**config.mk**
```make
export PLATFORM = ihp-sg13g2
export DESIGN_NAME = alu_operand_loader_flat
export DESIGN_NICKNAME = d
export VERILOG_FILES = /design/src/rtl/alu_pkg.sv /design/src/rtl/alu_operand_loader_if.sv /design/src/rtl/button_debouncer.sv /design/src/rtl/alu_operand_loader.sv /design/src/flat_wrapper.sv
export SDC_FILE = /design/constraint.sdc
export NUM_CORES = 1
export LEC_CHECK = 0
export ABC_CLOCK_PERIOD_IN_PS = 1050
export BUFFER_PORTS_ARGS = -buffer_cell sg13g2_buf_2
export CORE_MARGIN = 18
export CORE_UTILIZATION = 53
export DETAILED_ROUTE_END_ITERATION = 6
export PLACE_DENSITY = 0.81
export SETUP_SLACK_MARGIN = 0.02
export SLEW_MARGIN = 15
export SYNTH_ARGS = -nofsm -noshare
export SYNTH_HDL_FRONTEND = slang
export SYNTH_SLANG_ARGS = --single-unit
```
**constraint.sdc**
```tcl
create_clock -name clk -period 1.05 [get_ports clk]
set_input_delay 0.0525 -clock clk [delete_from_list [all_inputs] [get_ports clk]]
set_output_delay 0.0525 -clock clk [all_outputs]
set_load 0.01 [all_outputs]
```
**src/rtl/alu_pkg.sv**
```systemverilog
// Shared ALU definitions: default widths, opcode encodings and the operand-loader states.
package alu_pkg;

  localparam int unsigned DEFAULT_BUS_SIZE    = 8;
  localparam int unsigned DEFAULT_OPCODE_SIZE = 6;

  localparam logic [5:0] ADD = 6'b100000;
  localparam logic [5:0] SUB = 6'b100010;
  localparam logic [5:0] AND = 6'b100100;
  localparam logic [5:0] OR  = 6'b100101;
  localparam logic [5:0] XOR = 6'b100110;
  localparam logic [5:0] NOR = 6'b100111;
  localparam logic [5:0] SRL = 6'b000010;
  localparam logic [5:0] SRA = 6'b000011;

  typedef enum logic [1:0] {
    LOAD_A,
    LOAD_B,
    LOAD_OP,
    READY
  } loader_state_e;

endpackage

```
**src/rtl/alu_operand_loader_if.sv**
```systemverilog
// Board-side bundle of the operand loader: raw switches/buttons in, ALU operands out.
interface alu_operand_loader_if #(
  parameter int unsigned BUS_SIZE    = alu_pkg::DEFAULT_BUS_SIZE,
  parameter int unsigned OPCODE_SIZE = alu_pkg::DEFAULT_OPCODE_SIZE
);

  logic [BUS_SIZE-1:0]    switches;
  logic                   btn_a;
  logic                   btn_b;
  logic                   btn_op;
  logic [BUS_SIZE-1:0]    num1;
  logic [BUS_SIZE-1:0]    num2;
  logic [OPCODE_SIZE-1:0] opcode;
  logic                   ready;
  logic                   seq_err;

  modport master (
    output switches, btn_a, btn_b, btn_op,
    input  num1, num2, opcode, ready, seq_err
  );

  modport slave (
    input  switches, btn_a, btn_b, btn_op,
    output num1, num2, opcode, ready, seq_err
  );

endinterface

```
**src/rtl/button_debouncer.sv**
```systemverilog
// Synchronises one raw push-button, debounces it and emits a registered one-cycle press pulse.
module button_debouncer #(
  parameter int unsigned DEBOUNCE_CYCLES = 1
) (
  input  logic clk,
  input  logic rst_n,
  input  logic btn,
  output logic press
);

  localparam int unsigned CntW = $clog2(DEBOUNCE_CYCLES + 1);
  localparam logic [CntW-1:0] CntLast = CntW'(DEBOUNCE_CYCLES - 1);

  logic            btn_meta_q;
  logic            btn_sync_q;
  logic            level_q;
  logic            level_prev_q;
  logic            press_q;
  logic [CntW-1:0] cnt_q;

  always_ff @(posedge clk or negedge rst_n) begin
    if (!rst_n) begin
      btn_meta_q   <= 1'b0;
      btn_sync_q   <= 1'b0;
      level_q      <= 1'b0;
      level_prev_q <= 1'b0;
      press_q      <= 1'b0;
      cnt_q        <= '0;
    end else begin
      btn_meta_q   <= btn;
      btn_sync_q   <= btn_meta_q;
      level_prev_q <= level_q;
      press_q      <= level_q & ~level_prev_q;
      // The level flips on the DEBOUNCE_CYCLES-th consecutive disagreeing sample.
      if (btn_sync_q != level_q) begin
        if (cnt_q == CntLast) begin
          level_q <= btn_sync_q;
          cnt_q   <= '0;
        end else begin
          cnt_q <= cnt_q + 1'b1;
        end
      end else begin
        cnt_q <= '0;
      end
    end
  end

  assign press = press_q;

endmodule

```
**src/rtl/alu_operand_loader.sv**
```systemverilog
// ALU front end: loads num1, num2 and opcode from the switches in button order A, B, opcode.
module alu_operand_loader
  import alu_pkg::*;
#(
  parameter int unsigned BUS_SIZE        = DEFAULT_BUS_SIZE,
  parameter int unsigned OPCODE_SIZE     = DEFAULT_OPCODE_SIZE,
  parameter int unsigned DEBOUNCE_CYCLES = 1_000_000
) (
  input logic                 clk,
  input logic                 rst_n,
  alu_operand_loader_if.slave bus
);

  logic [BUS_SIZE-1:0]    sw_meta_q;
  logic [BUS_SIZE-1:0]    sw_sync_q;
  logic                   press_a;
  logic                   press_b;
  logic                   press_op;
  loader_state_e          state_q;
  logic [BUS_SIZE-1:0]    num1_q;
  logic [BUS_SIZE-1:0]    num2_q;
  logic [OPCODE_SIZE-1:0] opcode_q;
  logic                   ready_q;
  logic                   seq_err_q;

  always_ff @(posedge clk or negedge rst_n) begin
    if (!rst_n) begin
      sw_meta_q <= '0;
      sw_sync_q <= '0;
    end else begin
      sw_meta_q <= bus.switches;
      sw_sync_q <= sw_meta_q;
    end
  end

  button_debouncer #(.DEBOUNCE_CYCLES(DEBOUNCE_CYCLES)) u_dbnc_a (
    .clk   (clk),
    .rst_n (rst_n),
    .btn   (bus.btn_a),
    .press (press_a)
  );

  button_debouncer #(.DEBOUNCE_CYCLES(DEBOUNCE_CYCLES)) u_dbnc_b (
    .clk   (clk),
    .rst_n (rst_n),
    .btn   (bus.btn_b),
    .press (press_b)
  );

  button_debouncer #(.DEBOUNCE_CYCLES(DEBOUNCE_CYCLES)) u_dbnc_op (
    .clk   (clk),
    .rst_n (rst_n),
    .btn   (bus.btn_op),
    .press (press_op)
  );

  always_ff @(posedge clk or negedge rst_n) begin
    if (!rst_n) begin
      state_q   <= LOAD_A;
      num1_q    <= '0;
      num2_q    <= '0;
      opcode_q  <= OPCODE_SIZE'(ADD);
      ready_q   <= 1'b0;
      seq_err_q <= 1'b0;
    end else begin
      // An accepted load rewrites seq_err from any simultaneous stray press.
      unique case (state_q)
        LOAD_A: begin
          if (press_a) begin
            num1_q    <= sw_sync_q;
            state_q   <= LOAD_B;
            seq_err_q <= press_b | press_op;
          end else if (press_b | press_op) begin
            seq_err_q <= 1'b1;
          end
        end
        LOAD_B: begin
          if (press_b) begin
            num2_q    <= sw_sync_q;
            state_q   <= LOAD_OP;
            seq_err_q <= press_a | press_op;
          end else if (press_a | press_op) begin
            seq_err_q <= 1'b1;
          end
        end
        LOAD_OP: begin
          if (press_op) begin
            opcode_q  <= sw_sync_q[OPCODE_SIZE-1:0];
            state_q   <= READY;
            ready_q   <= 1'b1;
            seq_err_q <= press_a | press_b;
          end else if (press_a | press_b) begin
            seq_err_q <= 1'b1;
          end
        end
        READY: begin
          if (press_a)  num1_q   <= sw_sync_q;
          if (press_b)  num2_q   <= sw_sync_q;
          if (press_op) opcode_q <= sw_sync_q[OPCODE_SIZE-1:0];
        end
        default: begin
          state_q <= LOAD_A;
          ready_q <= 1'b0;
        end
      endcase
    end
  end

  assign bus.num1    = num1_q;
  assign bus.num2    = num2_q;
  assign bus.opcode  = opcode_q;
  assign bus.ready   = ready_q;
  assign bus.seq_err = seq_err_q;

endmodule

```
**src/flat_wrapper.sv**
```systemverilog
// flat-port wrapper written by rule: the top's interface ports become plain ports
module alu_operand_loader_flat import alu_pkg::*;
#(
  parameter int unsigned BUS_SIZE        = DEFAULT_BUS_SIZE,
  parameter int unsigned OPCODE_SIZE     = DEFAULT_OPCODE_SIZE,
  parameter int unsigned DEBOUNCE_CYCLES = 1_000_000
)
  (clk, rst_n, bus_switches, bus_btn_a, bus_btn_b, bus_btn_op, bus_num1, bus_num2, bus_opcode, bus_ready, bus_seq_err);
  alu_operand_loader_if #(.BUS_SIZE(BUS_SIZE), .OPCODE_SIZE(OPCODE_SIZE)) bus_i ();
  input logic clk;
  input logic rst_n;
  input wire logic [$bits(bus_i.switches)-1:0] bus_switches;
  input wire logic [$bits(bus_i.btn_a)-1:0] bus_btn_a;
  input wire logic [$bits(bus_i.btn_b)-1:0] bus_btn_b;
  input wire logic [$bits(bus_i.btn_op)-1:0] bus_btn_op;
  output wire logic [$bits(bus_i.num1)-1:0] bus_num1;
  output wire logic [$bits(bus_i.num2)-1:0] bus_num2;
  output wire logic [$bits(bus_i.opcode)-1:0] bus_opcode;
  output wire logic [$bits(bus_i.ready)-1:0] bus_ready;
  output wire logic [$bits(bus_i.seq_err)-1:0] bus_seq_err;
  assign bus_i.switches = bus_switches;
  assign bus_i.btn_a = bus_btn_a;
  assign bus_i.btn_b = bus_btn_b;
  assign bus_i.btn_op = bus_btn_op;
  assign bus_num1 = bus_i.num1;
  assign bus_num2 = bus_i.num2;
  assign bus_opcode = bus_i.opcode;
  assign bus_ready = bus_i.ready;
  assign bus_seq_err = bus_i.seq_err;
  alu_operand_loader #(.BUS_SIZE(BUS_SIZE), .OPCODE_SIZE(OPCODE_SIZE), .DEBOUNCE_CYCLES(DEBOUNCE_CYCLES)) u_core (.clk(clk), .rst_n(rst_n), .bus(bus_i));
endmodule
```
==> results of run 1 <==
-- logic make-up (layout without fill, tap and decap cells) --
kind of cell              after synthesis  count (layout)
muxes                                  24              24
xor gates and xnor gates               43              43
AOI/OAI and AO/OA                      42              42
buffers and inverters                  51             254
DFF                                   117             117
and+or+nand+nor                       187             187
-- registers in the layout (all words and copies together), names as in the netlist, 2 cells and up --
register,count
u_core.u_dbnc_a.cnt_q,20
u_core.state_q,2
u_core.sw_meta_q,8
u_core.u_dbnc_op.cnt_q,20
u_core.u_dbnc_b.cnt_q,20
u_core.sw_sync_q,8
u_core.bus.num1,8
u_core.bus.num2,8
u_core.bus.opcode,6
-- worst min-delay path by stage --
| stage | endpoint | cells past startpoint |
|---|---|---|
| 2_1_floorplan | u_core.sw_meta_q[0] | 0 |
| 3_3_place_gp | u_core.sw_meta_q[6] | 1 |
| 3_5_place_dp | u_core.sw_meta_q[6] | 1 |
| 4_1_cts | u_core.u_dbnc_b.btn_sync_q | 2 |
| 5_1_grt | u_core.u_dbnc_b.cnt_q[7] | 2 |
| 6_report | u_core.u_dbnc_b.cnt_q[8] | 2 |
-- final cells by class --
class | instances | area [um2]
clock buffer | 52 | 878
clock inverter | 11 | 59.9
fill | 755 | 5720
inverter | 13 | 70.8
multi-input combinational | 296 | 3450
sequential | 117 | 5770
timing repair buffer | 178 | 1700
-- critical path: cells and delay by family, from the launching register on --
family | cells | cell delay, ns
AND/OR/NAND/NOR | 2 | 0.45
AO/OA/AOI/OAI | 2 | 0.24
flip-flops | 1 | 0.23
buffers and inverters | 1 | 0.10
-- placed cells by master, fill, tap and decap left out, types with 2 or more instances in the layout --
master and instances:
nor4_2 12, nand3_1 16, o21ai_1 20, nand2_1 17
nor2_1 43, a21oi_2 5, buf_2 70, xnor2_1 23
and4_2 4, or3_1 10, nor3_1 6, and2_2 2
dfrbpq_1 98, buf_4 36, nand4_1 23, dlygate4sd3_1 11
or4_1 3, nand2b_1 10, a221oi_1 5, or2_1 2
mux2_1 24, inv_1 24, nor2_2 6, a21oi_1 9
nor2b_1 6, buf_1 87, dfrbpq_2 19, nand3b_1 3
xor2_1 20, buf_8 26, and3_1 4, nor4_1 4
and2_1 9, and4_1 5
-- report_power, final --
part           total [mW]  internal [mW]  switching (mW)
clock                3.68           2.32            1.36
sequential           6.10           6.07          0.0251
combinational       0.221          0.101           0.120
total                10.0           8.50            1.51
-- through the flow --
| stage | cells | util [%] |
|---|---|---|
| floorplan | 464 | - |
| global placement | 561 | 57.9 |
| detailed placement | 561 | 57.9 |
| CTS | 643 | 64.9 |
| global route | 667 | 67.6 |
| finish | 667 | 67.6 |
-- metal layers --
layer	track usage, %	up-vias	wire (um)
Metal1	-	2099	-
Metal2	19.8	1896	9510
Metal3	10.5	131	6290
Metal4	0.143	2	709
Metal5	0	-	6
-- timing repair --
item / CTS / global route
endpoints found under the setup margin: 26 / 38
setup buffers: 8 / 25
endpoints found under the hold margin: 11 / 0
pin swaps: 18 / 29
hold buffers: 11 / 0
gates resized for setup: 19 / 60
==> results.md, run 1 <==
* First-pass GRT wire length at between 20 and 25 mm
* Layout cell share with drive strength beyond 1 at 27.4%
* CP required at 1.34 ns
* # clock sinks at around 120
* RSZ-0062 raised after global routing: true
* Die H at roughly 170 um
* IO buf count at 36
* Post-synth top area share at between 60% and 70%
* Number of I/O pins at 37
* Count leader, synth: dfrbpq_1
* Slew at the pin closest to its max-slew limit at ~0.32 ns
* Final Hold Vio Count at 0
* Vias in the first global route at approximately 4,000
* Worst R2R End: u_core.u_dbnc_op.cnt_q[18]
* Crit path from: u_core.u_dbnc_op.cnt_q[13]
* Reg2Reg Setup Slack at -0.11 ns
* Routed Antenna Nets at 0
* CP max FO at 5
* Via-to-Cell Ratio at 6.19
* DP Worst Slack at -0.0357 ns
* CTS H-tree lvls at 5
* Die W at between 150 and 200 um
* Hold WS at about 0.009 ns
* Synth Flop Type: dfrbpq_1
* Core Box Area at ~0.018 mm2
* Power per cell area at about 840 mW/mm2
* Root Buffer: buf_4
* DR pass1 iterations at 6
* Fin crit share at 111%
* GP Congestion at between 0.4 and 0.5
* DR WL/cell at 24.8 um
* Final WS setup at -0.111 ns
* Critical Path End: u_core.u_dbnc_op.cnt_q[18]
* Mux share of post-synthesis cell area at 4.58%
* NumNets Final at about 670
* Starting DRT DRC Count at 284
* Setup CP Type: flip-flop to flip-flop
* Dpl cell area at between 0.01 and 0.015 mm2
* WP data arrival at about 1.5 ns
* Layout area overhead at 25.4%
* Max cap viols at 0
* # DRC at 0
* Slowest CP cell: or4_1
* CTS buffer count at between 40 and 50
* Hold Crit Class: primary input to async pin
* Crit path capture type: flip-flop
* FF-to-FF path depth at 5
* Design Area, Final at approximately 0.012 mm2
* Initial Util at ~54%
* CTS clock-pin slew for the worst setup and hold paths at 0.04 ns
* XOR/XNOR share of the synthesized area at around 6.6%
* Worst setup SP type: flip-flop
* Area contributors post-synth: dfrbpq_1, mux2_1, nor2_1, xnor2_1, xor2_1
* Row count at 35
* CP max stage delay at approximately 0.27 ns
* Max-fanout violation count at 1
* Compound-Gate Fraction of Synth Area at 4.39%
* Fmax at 861 MHz
* Post-synth top cells: dfrbpq_1, nor2_1, mux2_1
* Setup TNS Final at -1.19 ns
* Leakage power total at approximately 450 nW
* Sequence of cells on the critical path: nand4_1 -> or4_1 -> buf_1 -> o21ai_1 -> a21oi_1
* Largest family of logic cells by synthesized area: simple AND/OR/NAND/NOR gates
* Clock latency on the worst-skew pair at approximately 0.42 ns
* CTS tree: done
* Cells after synthesis at about 460
* Worst VDD drop at roughly 14,000 uV
* Largest net degree at the start of global routing at 17
* Diode count at 0
* DRT Wirelength at between 15 and 20 mm
* Avg Synthesized Cell Area at about 21 um2
* Total GRT Usage at approximately 7.3%
* Warning count from the yosys run at 1
* Total power at 10.0 mW
* Initial antenna violation count at 0
* Max-slew headroom at 87.3%
* Reg2reg start: u_core.u_dbnc_op.cnt_q[13]
* Sequential element share of the synthesized area at 60.2%
* Final Skew at around 0.014 ns
* Status: finished, violations left
* Total grt overflow at 0
* Post-synthesis simple-gate area fraction at 18.8%
* Min Tclk post-route at ~1.2 ns
* Synth unique cells at 32
* Synth Register Bits at 117
* Clock tree buffer depth at 3
* Net Count, Synth at 477
* Setup-failing EPs final at 20
* Mapped Area at around 0.0095 mm2
* Die area at slightly below 0.03 mm2
* Tap cells at 0
* Post-DP HPWL at between 10 and 15 mm
* Post-synth top area cell: dfrbpq_1
* Slew Limit Fails at 0
* Failing checks: fanout limit, setup timing
* Via count at about 4,100
No activity file was read; power rests on OpenSTA's default activity.
==> run 2: changes to the inputs <==
--- a/config.mk
+++ b/config.mk
@@ -5,7 +5,7 @@
 export SDC_FILE = /design/constraint.sdc
 export NUM_CORES = 1
 export LEC_CHECK = 0
-export ABC_CLOCK_PERIOD_IN_PS = 1050
+export ABC_CLOCK_PERIOD_IN_PS = 1000
 export BUFFER_PORTS_ARGS = -buffer_cell sg13g2_buf_2
 export CORE_MARGIN = 18
 export CORE_UTILIZATION = 53
==> constraint.sdc (replaced) <==
create_clock -name clk -period 1 [get_ports clk]
set_input_delay 0.05 -clock clk [delete_from_list [all_inputs] [get_ports clk]]
set_output_delay 0.05 -clock clk [all_outputs]
set_load 0.01 [all_outputs]
==> run 2 against run 1 <==
  * The flow still finishes with violations (fanout limit, setup timing)
  * Hold slack improved by 0.079 ns
  * Sequential share of layout area fell by 0.57 points
  * Total power rose by 4.5%
  * Combinational power rose by 3%
  * Register-to-register slack improved by 0.05 ns
  * Flip-flop and latch count did not move
  * Largest cell class unchanged
  * Via count rose by 2.7%
  * Wire length fell by 0.78%
  * Critical endpoint is now u_core.u_dbnc_op.cnt_q[16]
  * Core utilization rose by 0.91 points
  * Maximum frequency rose by 9.1%
==> results.md, run 2 (synthesis results as in run 1) <==
* Slew at the pin closest to its max-slew limit at 0.248 ns (was 0.319 ns)
* # clock sinks at 117 (unchanged)
* Crit path from: u_core.u_dbnc_op.cnt_q[12] (was u_core.u_dbnc_op.cnt_q[13])
* Slowest CP cell: or4_1 (unchanged)
* Crit path capture type: flip-flop (unchanged)
* Clock latency on the worst-skew pair at 0.43 ns (was 0.42 ns)
* NumNets Final at 691 (was 668)
* Clock tree buffer depth at 3 (unchanged)
* Routed Antenna Nets at 0 (unchanged)
* DR pass1 iterations at 4 (was 6)
* Fin crit share at 106% (was 111%)
* CP max stage delay at 0.29 ns (was 0.27 ns)
* Diode count at 0 (unchanged)
* Layout cell share with drive strength beyond 1 at 26.7% (was 27.4%)
* Tap cells at 0 (unchanged)
* Power per cell area at 864 mW/mm2 (was 838 mW/mm2)
* Top flop regs: u_core.u_dbnc_a.cnt_q (20), u_core.u_dbnc_b.cnt_q (20), u_core.u_dbnc_op.cnt_q (20) (unchanged)
* WP data arrival at 1.36 ns (was 1.45 ns)
* Most common cell after layout, fill and taps aside: buf_1 (was dfrbpq_1)
* Setup-failing EPs final at 29 (was 20)
* Fmax at 940 MHz (was 861 MHz)
* IO buf count at 36 (unchanged)
* Sequence of cells on the critical path: nand4_1 -> or4_1 -> buf_1 -> xor2_1 -> nor2_1 (was nand4_1 -> or4_1 -> buf_1 -> o21ai_1 -> a21oi_1)
* Total grt overflow at 0 (unchanged)
* First-pass GRT wire length at 25.6 mm (was 24.8 mm)
* Post-DP HPWL at 10.4 mm (was 10.1 mm)
* CP Buf/Inv Count at 1 (unchanged)
* Initial Util at 53.9% (unchanged)
* Util after Layout at 68.5% (was 67.6%)
* Final WS setup at -0.0639 ns (was -0.111 ns)
* Die W at 170 um (unchanged)
* CP max FO at 5 (unchanged)
* CTS tree: done (unchanged)
* Slew Limit Fails at 0 (unchanged)
* CTS H-tree lvls at 5 (unchanged)
* Hold_sp: bus_btn_b
* Hold Crit Class: primary input to flip-flop (was primary input to async pin)
* Final Instance Count excl. Fillers at 689 (was 667)
* Setup TNS Final at -1.07 ns (was -1.19 ns)
* Layout area overhead at 27.1% (was 25.4%)
* Leakage power total at 445 nW (was 449 nW)
* # DRC at 0 (unchanged)
* Min Tclk post-route at 1.06 ns (was 1.16 ns)
* Commonest non-fill, non-tap cells in the layout: buf_1, dfrbpq_1, buf_2 (was dfrbpq_1, buf_1, buf_2)
* DRT Wirelength at 16.4 mm (was 16.5 mm)
* Final Hold Vio Count at 0 (unchanged)
* Dpl cells at 577 (was 561)
* Status: finished, violations left (unchanged)
* Final Skew at 0.0113 ns (was 0.0142 ns)
* Die H at 170 um (unchanged)
* Row count at 35 (unchanged)
* Via-to-Cell Ratio at 6.15 (was 6.19)
* Starting DRT DRC Count at 317 (was 284)
* Vias in the first global route at 4,180 (was 4,047)
* Max-slew headroom at 90.1% (was 87.3%)
* Max-fanout violation count at 1 (unchanged)
* Failing checks: fanout limit, setup timing (unchanged)
* RSZ-0062 raised after global routing: true (unchanged)
* CTS clock-pin slew for the worst setup and hold paths at 0.03 ns (was 0.04 ns)
* Setup CP Type: flip-flop to flip-flop (unchanged)
* Worst VDD drop at 7670 uV (was 13,800 uV)
* Core Box Area at 0.0177 mm2 (unchanged)
* Number of I/O pins at 37 (unchanged)
* Largest net degree at the start of global routing at 17 (unchanged)
* DR WL/cell at 23.8 um (was 24.8 um)
* Delay-heaviest family, CP: simple AND/OR/NAND/NOR gates (unchanged)
* Die area at 0.0289 mm2 (unchanged)
* Via count at 4,239 (was 4,128)
* Design Area, Final at 0.0121 mm2 (was 0.0119 mm2)
* Area of the multi-input gates at 0.00348 mm2 (was 0.00345 mm2)
* Worst setup SP type: flip-flop (unchanged)
* CP required at 1.29 ns (was 1.34 ns)
* Reg area at 0.00578 mm2 (was 0.00577 mm2)
* Max cap viols at 0 (unchanged)
* Root Buffer: buf_4 (unchanged)
* Fill count at 734 (was 755)
* Dpl cell area at 0.0103 mm2 (was 0.0102 mm2)
* Total GRT Usage at 7.60% (was 7.34%)
* GP Congestion at 0.501 (was 0.468)
* Initial antenna violation count at 0 (unchanged)
* CTS buffer count at 49 (unchanged)
* Reg2reg start: u_core.u_dbnc_op.cnt_q[12] (was u_core.u_dbnc_op.cnt_q[13])
==> run 2: layout make-up <==
cell class	count	share of cell area, %
Sequential cell	117	47.8
Clock buffer	51	7.20
Clock inverter	11	0.495
Timing Repair Buffer	201	15.2
Multi-Input combinational cell	296	28.8
Inverter	13	0.585
==> run 2: power breakdown <==
part           internal (mW)  switching, mW
clock                   2.42           1.40
sequential              6.38         0.0226
combinational          0.103          0.124
total                   8.91           1.54
==> run 2: worst paths after layout <==
path | endpoint | slack [ns] | depth (start not counted)
min reg2reg | u_core.sw_sync_q[2] | 0.19 | 0
min in group asynchronous | u_core.u_dbnc_b.cnt_q[10] | 0.32 | 3
max | u_core.u_dbnc_op.cnt_q[16] | -0.06 | 5
max in group asynchronous | u_core.sw_meta_q[7] | 0.36 | 4
min | u_core.u_dbnc_b.btn_meta_q | 0.09 | 2
max reg2reg | u_core.u_dbnc_op.cnt_q[16] | -0.06 | 5
==> run 2: what timing repair did <==
item                                    CTS  global route
hold buffers                             12             0
resized for setup                        32            49
endpoints found under the setup margin   33            52
endpoints found under the hold margin    16             0
pin swaps                                23            48
setup buffers                            14            25
==> run 2: per-layer routing <==
metal   wire, um  up-vias  global-route usage, %
Metal4      1110        3                  0.746
Metal5         9        -                      0
Metal1         -     2142                      -
Metal3      6120      169                   10.4
Metal2      9140     1925                   20.5
==> run 2: through the flow <==
step | hold WS (ns) | power, mW | worst slack [ns]
2_1_floorplan | 0.0822 | 6.52 | -0.0538
3_3_place_gp | 0.141 | 6.64 | -0.00595
3_5_place_dp | 0.141 | 6.65 | -0.0377
4_1_cts | 0.0745 | 10.5 | -0.0275
5_1_grt | 0.0506 | 10.8 | -0.158
6_report | 0.0883 | 10.5 | -0.0639
==> run 3: changes to the inputs <==
--- a/config.mk
+++ b/config.mk
@@ -5,12 +5,14 @@
 export SDC_FILE = /design/constraint.sdc
 export NUM_CORES = 1
 export LEC_CHECK = 0
-export ABC_CLOCK_PERIOD_IN_PS = 1000
+export ABC_CLOCK_PERIOD_IN_PS = 1300
 export BUFFER_PORTS_ARGS = -buffer_cell sg13g2_buf_2
+export CELL_PAD_IN_SITES_DETAIL_PLACEMENT = 1
+export CELL_PAD_IN_SITES_GLOBAL_PLACEMENT = 1
 export CORE_MARGIN = 18
 export CORE_UTILIZATION = 53
 export DETAILED_ROUTE_END_ITERATION = 6
-export PLACE_DENSITY = 0.81
+export PLACE_DENSITY = 0.9
 export SETUP_SLACK_MARGIN = 0.02
 export SLEW_MARGIN = 15
 export SYNTH_ARGS = -nofsm -noshare
==> constraint.sdc (replaced) <==
create_clock -name clk -period 1.3 [get_ports clk]
set_input_delay 0.065 -clock clk [delete_from_list [all_inputs] [get_ports clk]]
set_output_delay 0.065 -clock clk [all_outputs]
set_load 0.01 [all_outputs]
==> run 3 against run 2 <==
  * Clock power down 21%
  * Non-clock buffer count shrank 105
  * Via count is 7.4% lower
  * Maximum frequency fell by 13%
  * Global-route usage rose by 1.3 points
  * Wire length increased by 11%
  * Hold slack better by 0.0075 ns
  * The run ends with fanout limit unresolved
  * Setup slack improved by 0.14 ns
  * Die area unchanged
  * Core utilization down 6.6 points
  * Sequential power down 23%
==> results.md, run 3 (synthesis results as in run 1) <==
* # clock sinks at 117 (unchanged)
* DR WL/cell at 31.3 um (was 23.8 um)
* CP Buf/Inv Count at 1 (unchanged)
* CTS tree: done (unchanged)
* Slew at the pin closest to its max-slew limit at 0.291 ns (was 0.248 ns)
* Starting DRT DRC Count at 233 (was 317)
* Tap cells at 0 (unchanged)
* Die W at 170 um (unchanged)
* Min Tclk post-route at 1.23 ns (was 1.06 ns)
* CP max stage delay at 0.28 ns (was 0.29 ns)
* Row count at 35 (unchanged)
* Worst setup SP type: flip-flop (unchanged)
* Number of I/O pins at 37 (unchanged)
* NumNets Final at 586 (was 691)
* Fmax at 814 MHz (was 940 MHz)
* Die area at 0.0289 mm2 (unchanged)
* CP max FO at 6 (was 5)
* Vias in the first global route at 4,127 (was 4,180)
* # DRC at 0 (unchanged)
* Slew Limit Fails at 0 (unchanged)
* Via count at 3,927 (was 4,239)
* Reg2reg start: u_core.u_dbnc_op.cnt_q[0] (was u_core.u_dbnc_op.cnt_q[12])
* Final Hold Vio Count at 0 (unchanged)
* Total GRT Usage at 8.94% (was 7.60%)
* Power per cell area at 741 mW/mm2 (was 864 mW/mm2)
* Max-slew headroom at 88.4% (was 90.1%)
* Core Box Area at 0.0177 mm2 (unchanged)
* Delay-heaviest family, CP: simple AND/OR/NAND/NOR gates (unchanged)
* Root Buffer: buf_4 (unchanged)
* CTS buffer count at 49 (unchanged)
* Largest net degree at the start of global routing at 17 (unchanged)
* Top flop regs: u_core.u_dbnc_a.cnt_q (20), u_core.u_dbnc_b.cnt_q (20), u_core.u_dbnc_op.cnt_q (20) (unchanged)
* DR pass1 iterations at 4 (unchanged)
* Initial antenna violation count at 1 (was 0)
* Hold WS at 0.0958 ns (was 0.0883 ns)
* Crit path from: u_core.u_dbnc_op.cnt_q[0] (was u_core.u_dbnc_op.cnt_q[12])
* Via-to-Cell Ratio at 6.75 (was 6.15)
* Commonest non-fill, non-tap cells in the layout: dfrbpq_1, nor2_1, buf_2 (was buf_1, dfrbpq_1, buf_2)
* WP data arrival at 1.51 ns (was 1.36 ns)
* Routed Antenna Nets at 0 (unchanged)
* Crit path capture type: flip-flop (unchanged)
* CTS H-tree lvls at 5 (unchanged)
* Max-fanout violation count at 1 (unchanged)
* Util after Layout at 61.8% (was 68.5%)
* CP required at 1.59 ns (was 1.29 ns)
* Worst VDD drop at 37,300 uV (was 7670 uV)
* GP Congestion at 0.459 (was 0.501)
* Initial Util at 53.9% (unchanged)
* Failing checks: fanout limit (was fanout limit, setup timing)
* Final WS setup at 0.0719 ns (was -0.0639 ns)
* Die H at 170 um (unchanged)
* Status: finished, violations left (unchanged)
* Setup TNS Final at 0 ns (was -1.07 ns)
* Total grt overflow at 0 (unchanged)
* Slowest CP cell: or4_1 (unchanged)
* First-pass GRT wire length at 29.1 mm (was 25.6 mm)
* Leakage power total at 432 nW (was 445 nW)
* IO buf count at 36 (unchanged)
* DP Worst Slack at 0.0411 ns (was -0.0377 ns)
* Layout cell share with drive strength beyond 1 at 17.5% (was 26.7%)
* Hold_sp: bus_btn_op (was bus_btn_b)
* DRT Wirelength at 18.2 mm (was 16.4 mm)
* RSZ-0062 raised after global routing: true (unchanged)
* Fin crit share at 94.5% (was 106%)
* CTS clock-pin slew for the worst setup and hold paths at 0.04 ns (was 0.03 ns)
* Setup-failing EPs final at 0 (was 29)
* Post-DP HPWL at 11.0 mm (was 10.4 mm)
* Final Skew at 0.0141 ns (was 0.0113 ns)
* Most common cell after layout, fill and taps aside: dfrbpq_1 (was buf_1)
* Max cap viols at 0 (unchanged)
* Hold Crit Class: primary input to flip-flop (unchanged)
* Diode count at 0 (unchanged)
* Setup CP Type: flip-flop to flip-flop (unchanged)
* Layout area overhead at 14.8% (was 27.1%)
* Sequence of cells on the critical path: nand4_1 -> buf_2 -> or4_1 -> or3_1 -> a21oi_1 (was nand4_1 -> or4_1 -> buf_1 -> xor2_1 -> nor2_1)
* Clock latency on the worst-skew pair at 0.43 ns (about the same)
* Clock tree buffer depth at 3 (unchanged)
==> run 3: what timing repair did <==
item / CTS / global route
resized for setup: 1 / 3
pin swaps: 1 / 5
setup buffers: 1 / 6
hold buffers: 12 / 0
cloned: 0 / 0
endpoints found under the setup margin: 1 / 10
hold endpoints to repair: 13 / 0
==> run 3: per-layer routing <==
metal / up-vias / global-route usage (%) / wire (um) / part of all wire, %
Metal2: 1888 / 25.5 / 10900 / 60
Metal3: 109 / 11.4 / 6640 / 36
Metal5: - / 0 / 0 / 0
Metal4: 0 / 0.587 / 724 / 4.0
Metal1: 1930 / - / - / -
==> run 3: layout make-up <==
cell class | count | area, um2
multi-input combinational | 296 | 3270
fill | 1033 | 6740
sequential | 117 | 5730
inverter | 13 | 70.8
clock inverter | 11 | 59.9
clock buffer | 49 | 856
timing repair buffer | 96 | 931
==> run 3: final timing paths <==
path	endpoint	slack (ns)	depth (start not counted)
max	u_core.u_dbnc_op.cnt_q[17]	0.07	5
min	u_core.u_dbnc_op.btn_meta_q	0.1	2
min in group asynchronous	u_core.u_dbnc_b.cnt_q[9]	0.27	2
max reg2reg	u_core.u_dbnc_op.cnt_q[17]	0.07	5
max in group asynchronous	u_core.u_dbnc_op.cnt_q[11]	0.52	4
min reg2reg	u_core.u_dbnc_a.btn_sync_q	0.19	0
==> run 3: power by group <==
part           total, mW  internal (mW)  switching (mW)
Sequential          4.93           4.90          0.0293
Combinational      0.151         0.0603          0.0907
Clock               3.01           1.85            1.16
Total               8.09           6.81            1.28
==> run 3: metrics by stage <==
step	cell area (um2)	total power, mW	instances
6_report	10900	8.09	582
5_1_grt	10900	8.32	582
4_1_cts	10900	8.06	576
3_5_place_dp	9730	5.10	503
3_3_place_gp	9730	5.09	503
2_1_floorplan	9510	5.01	464
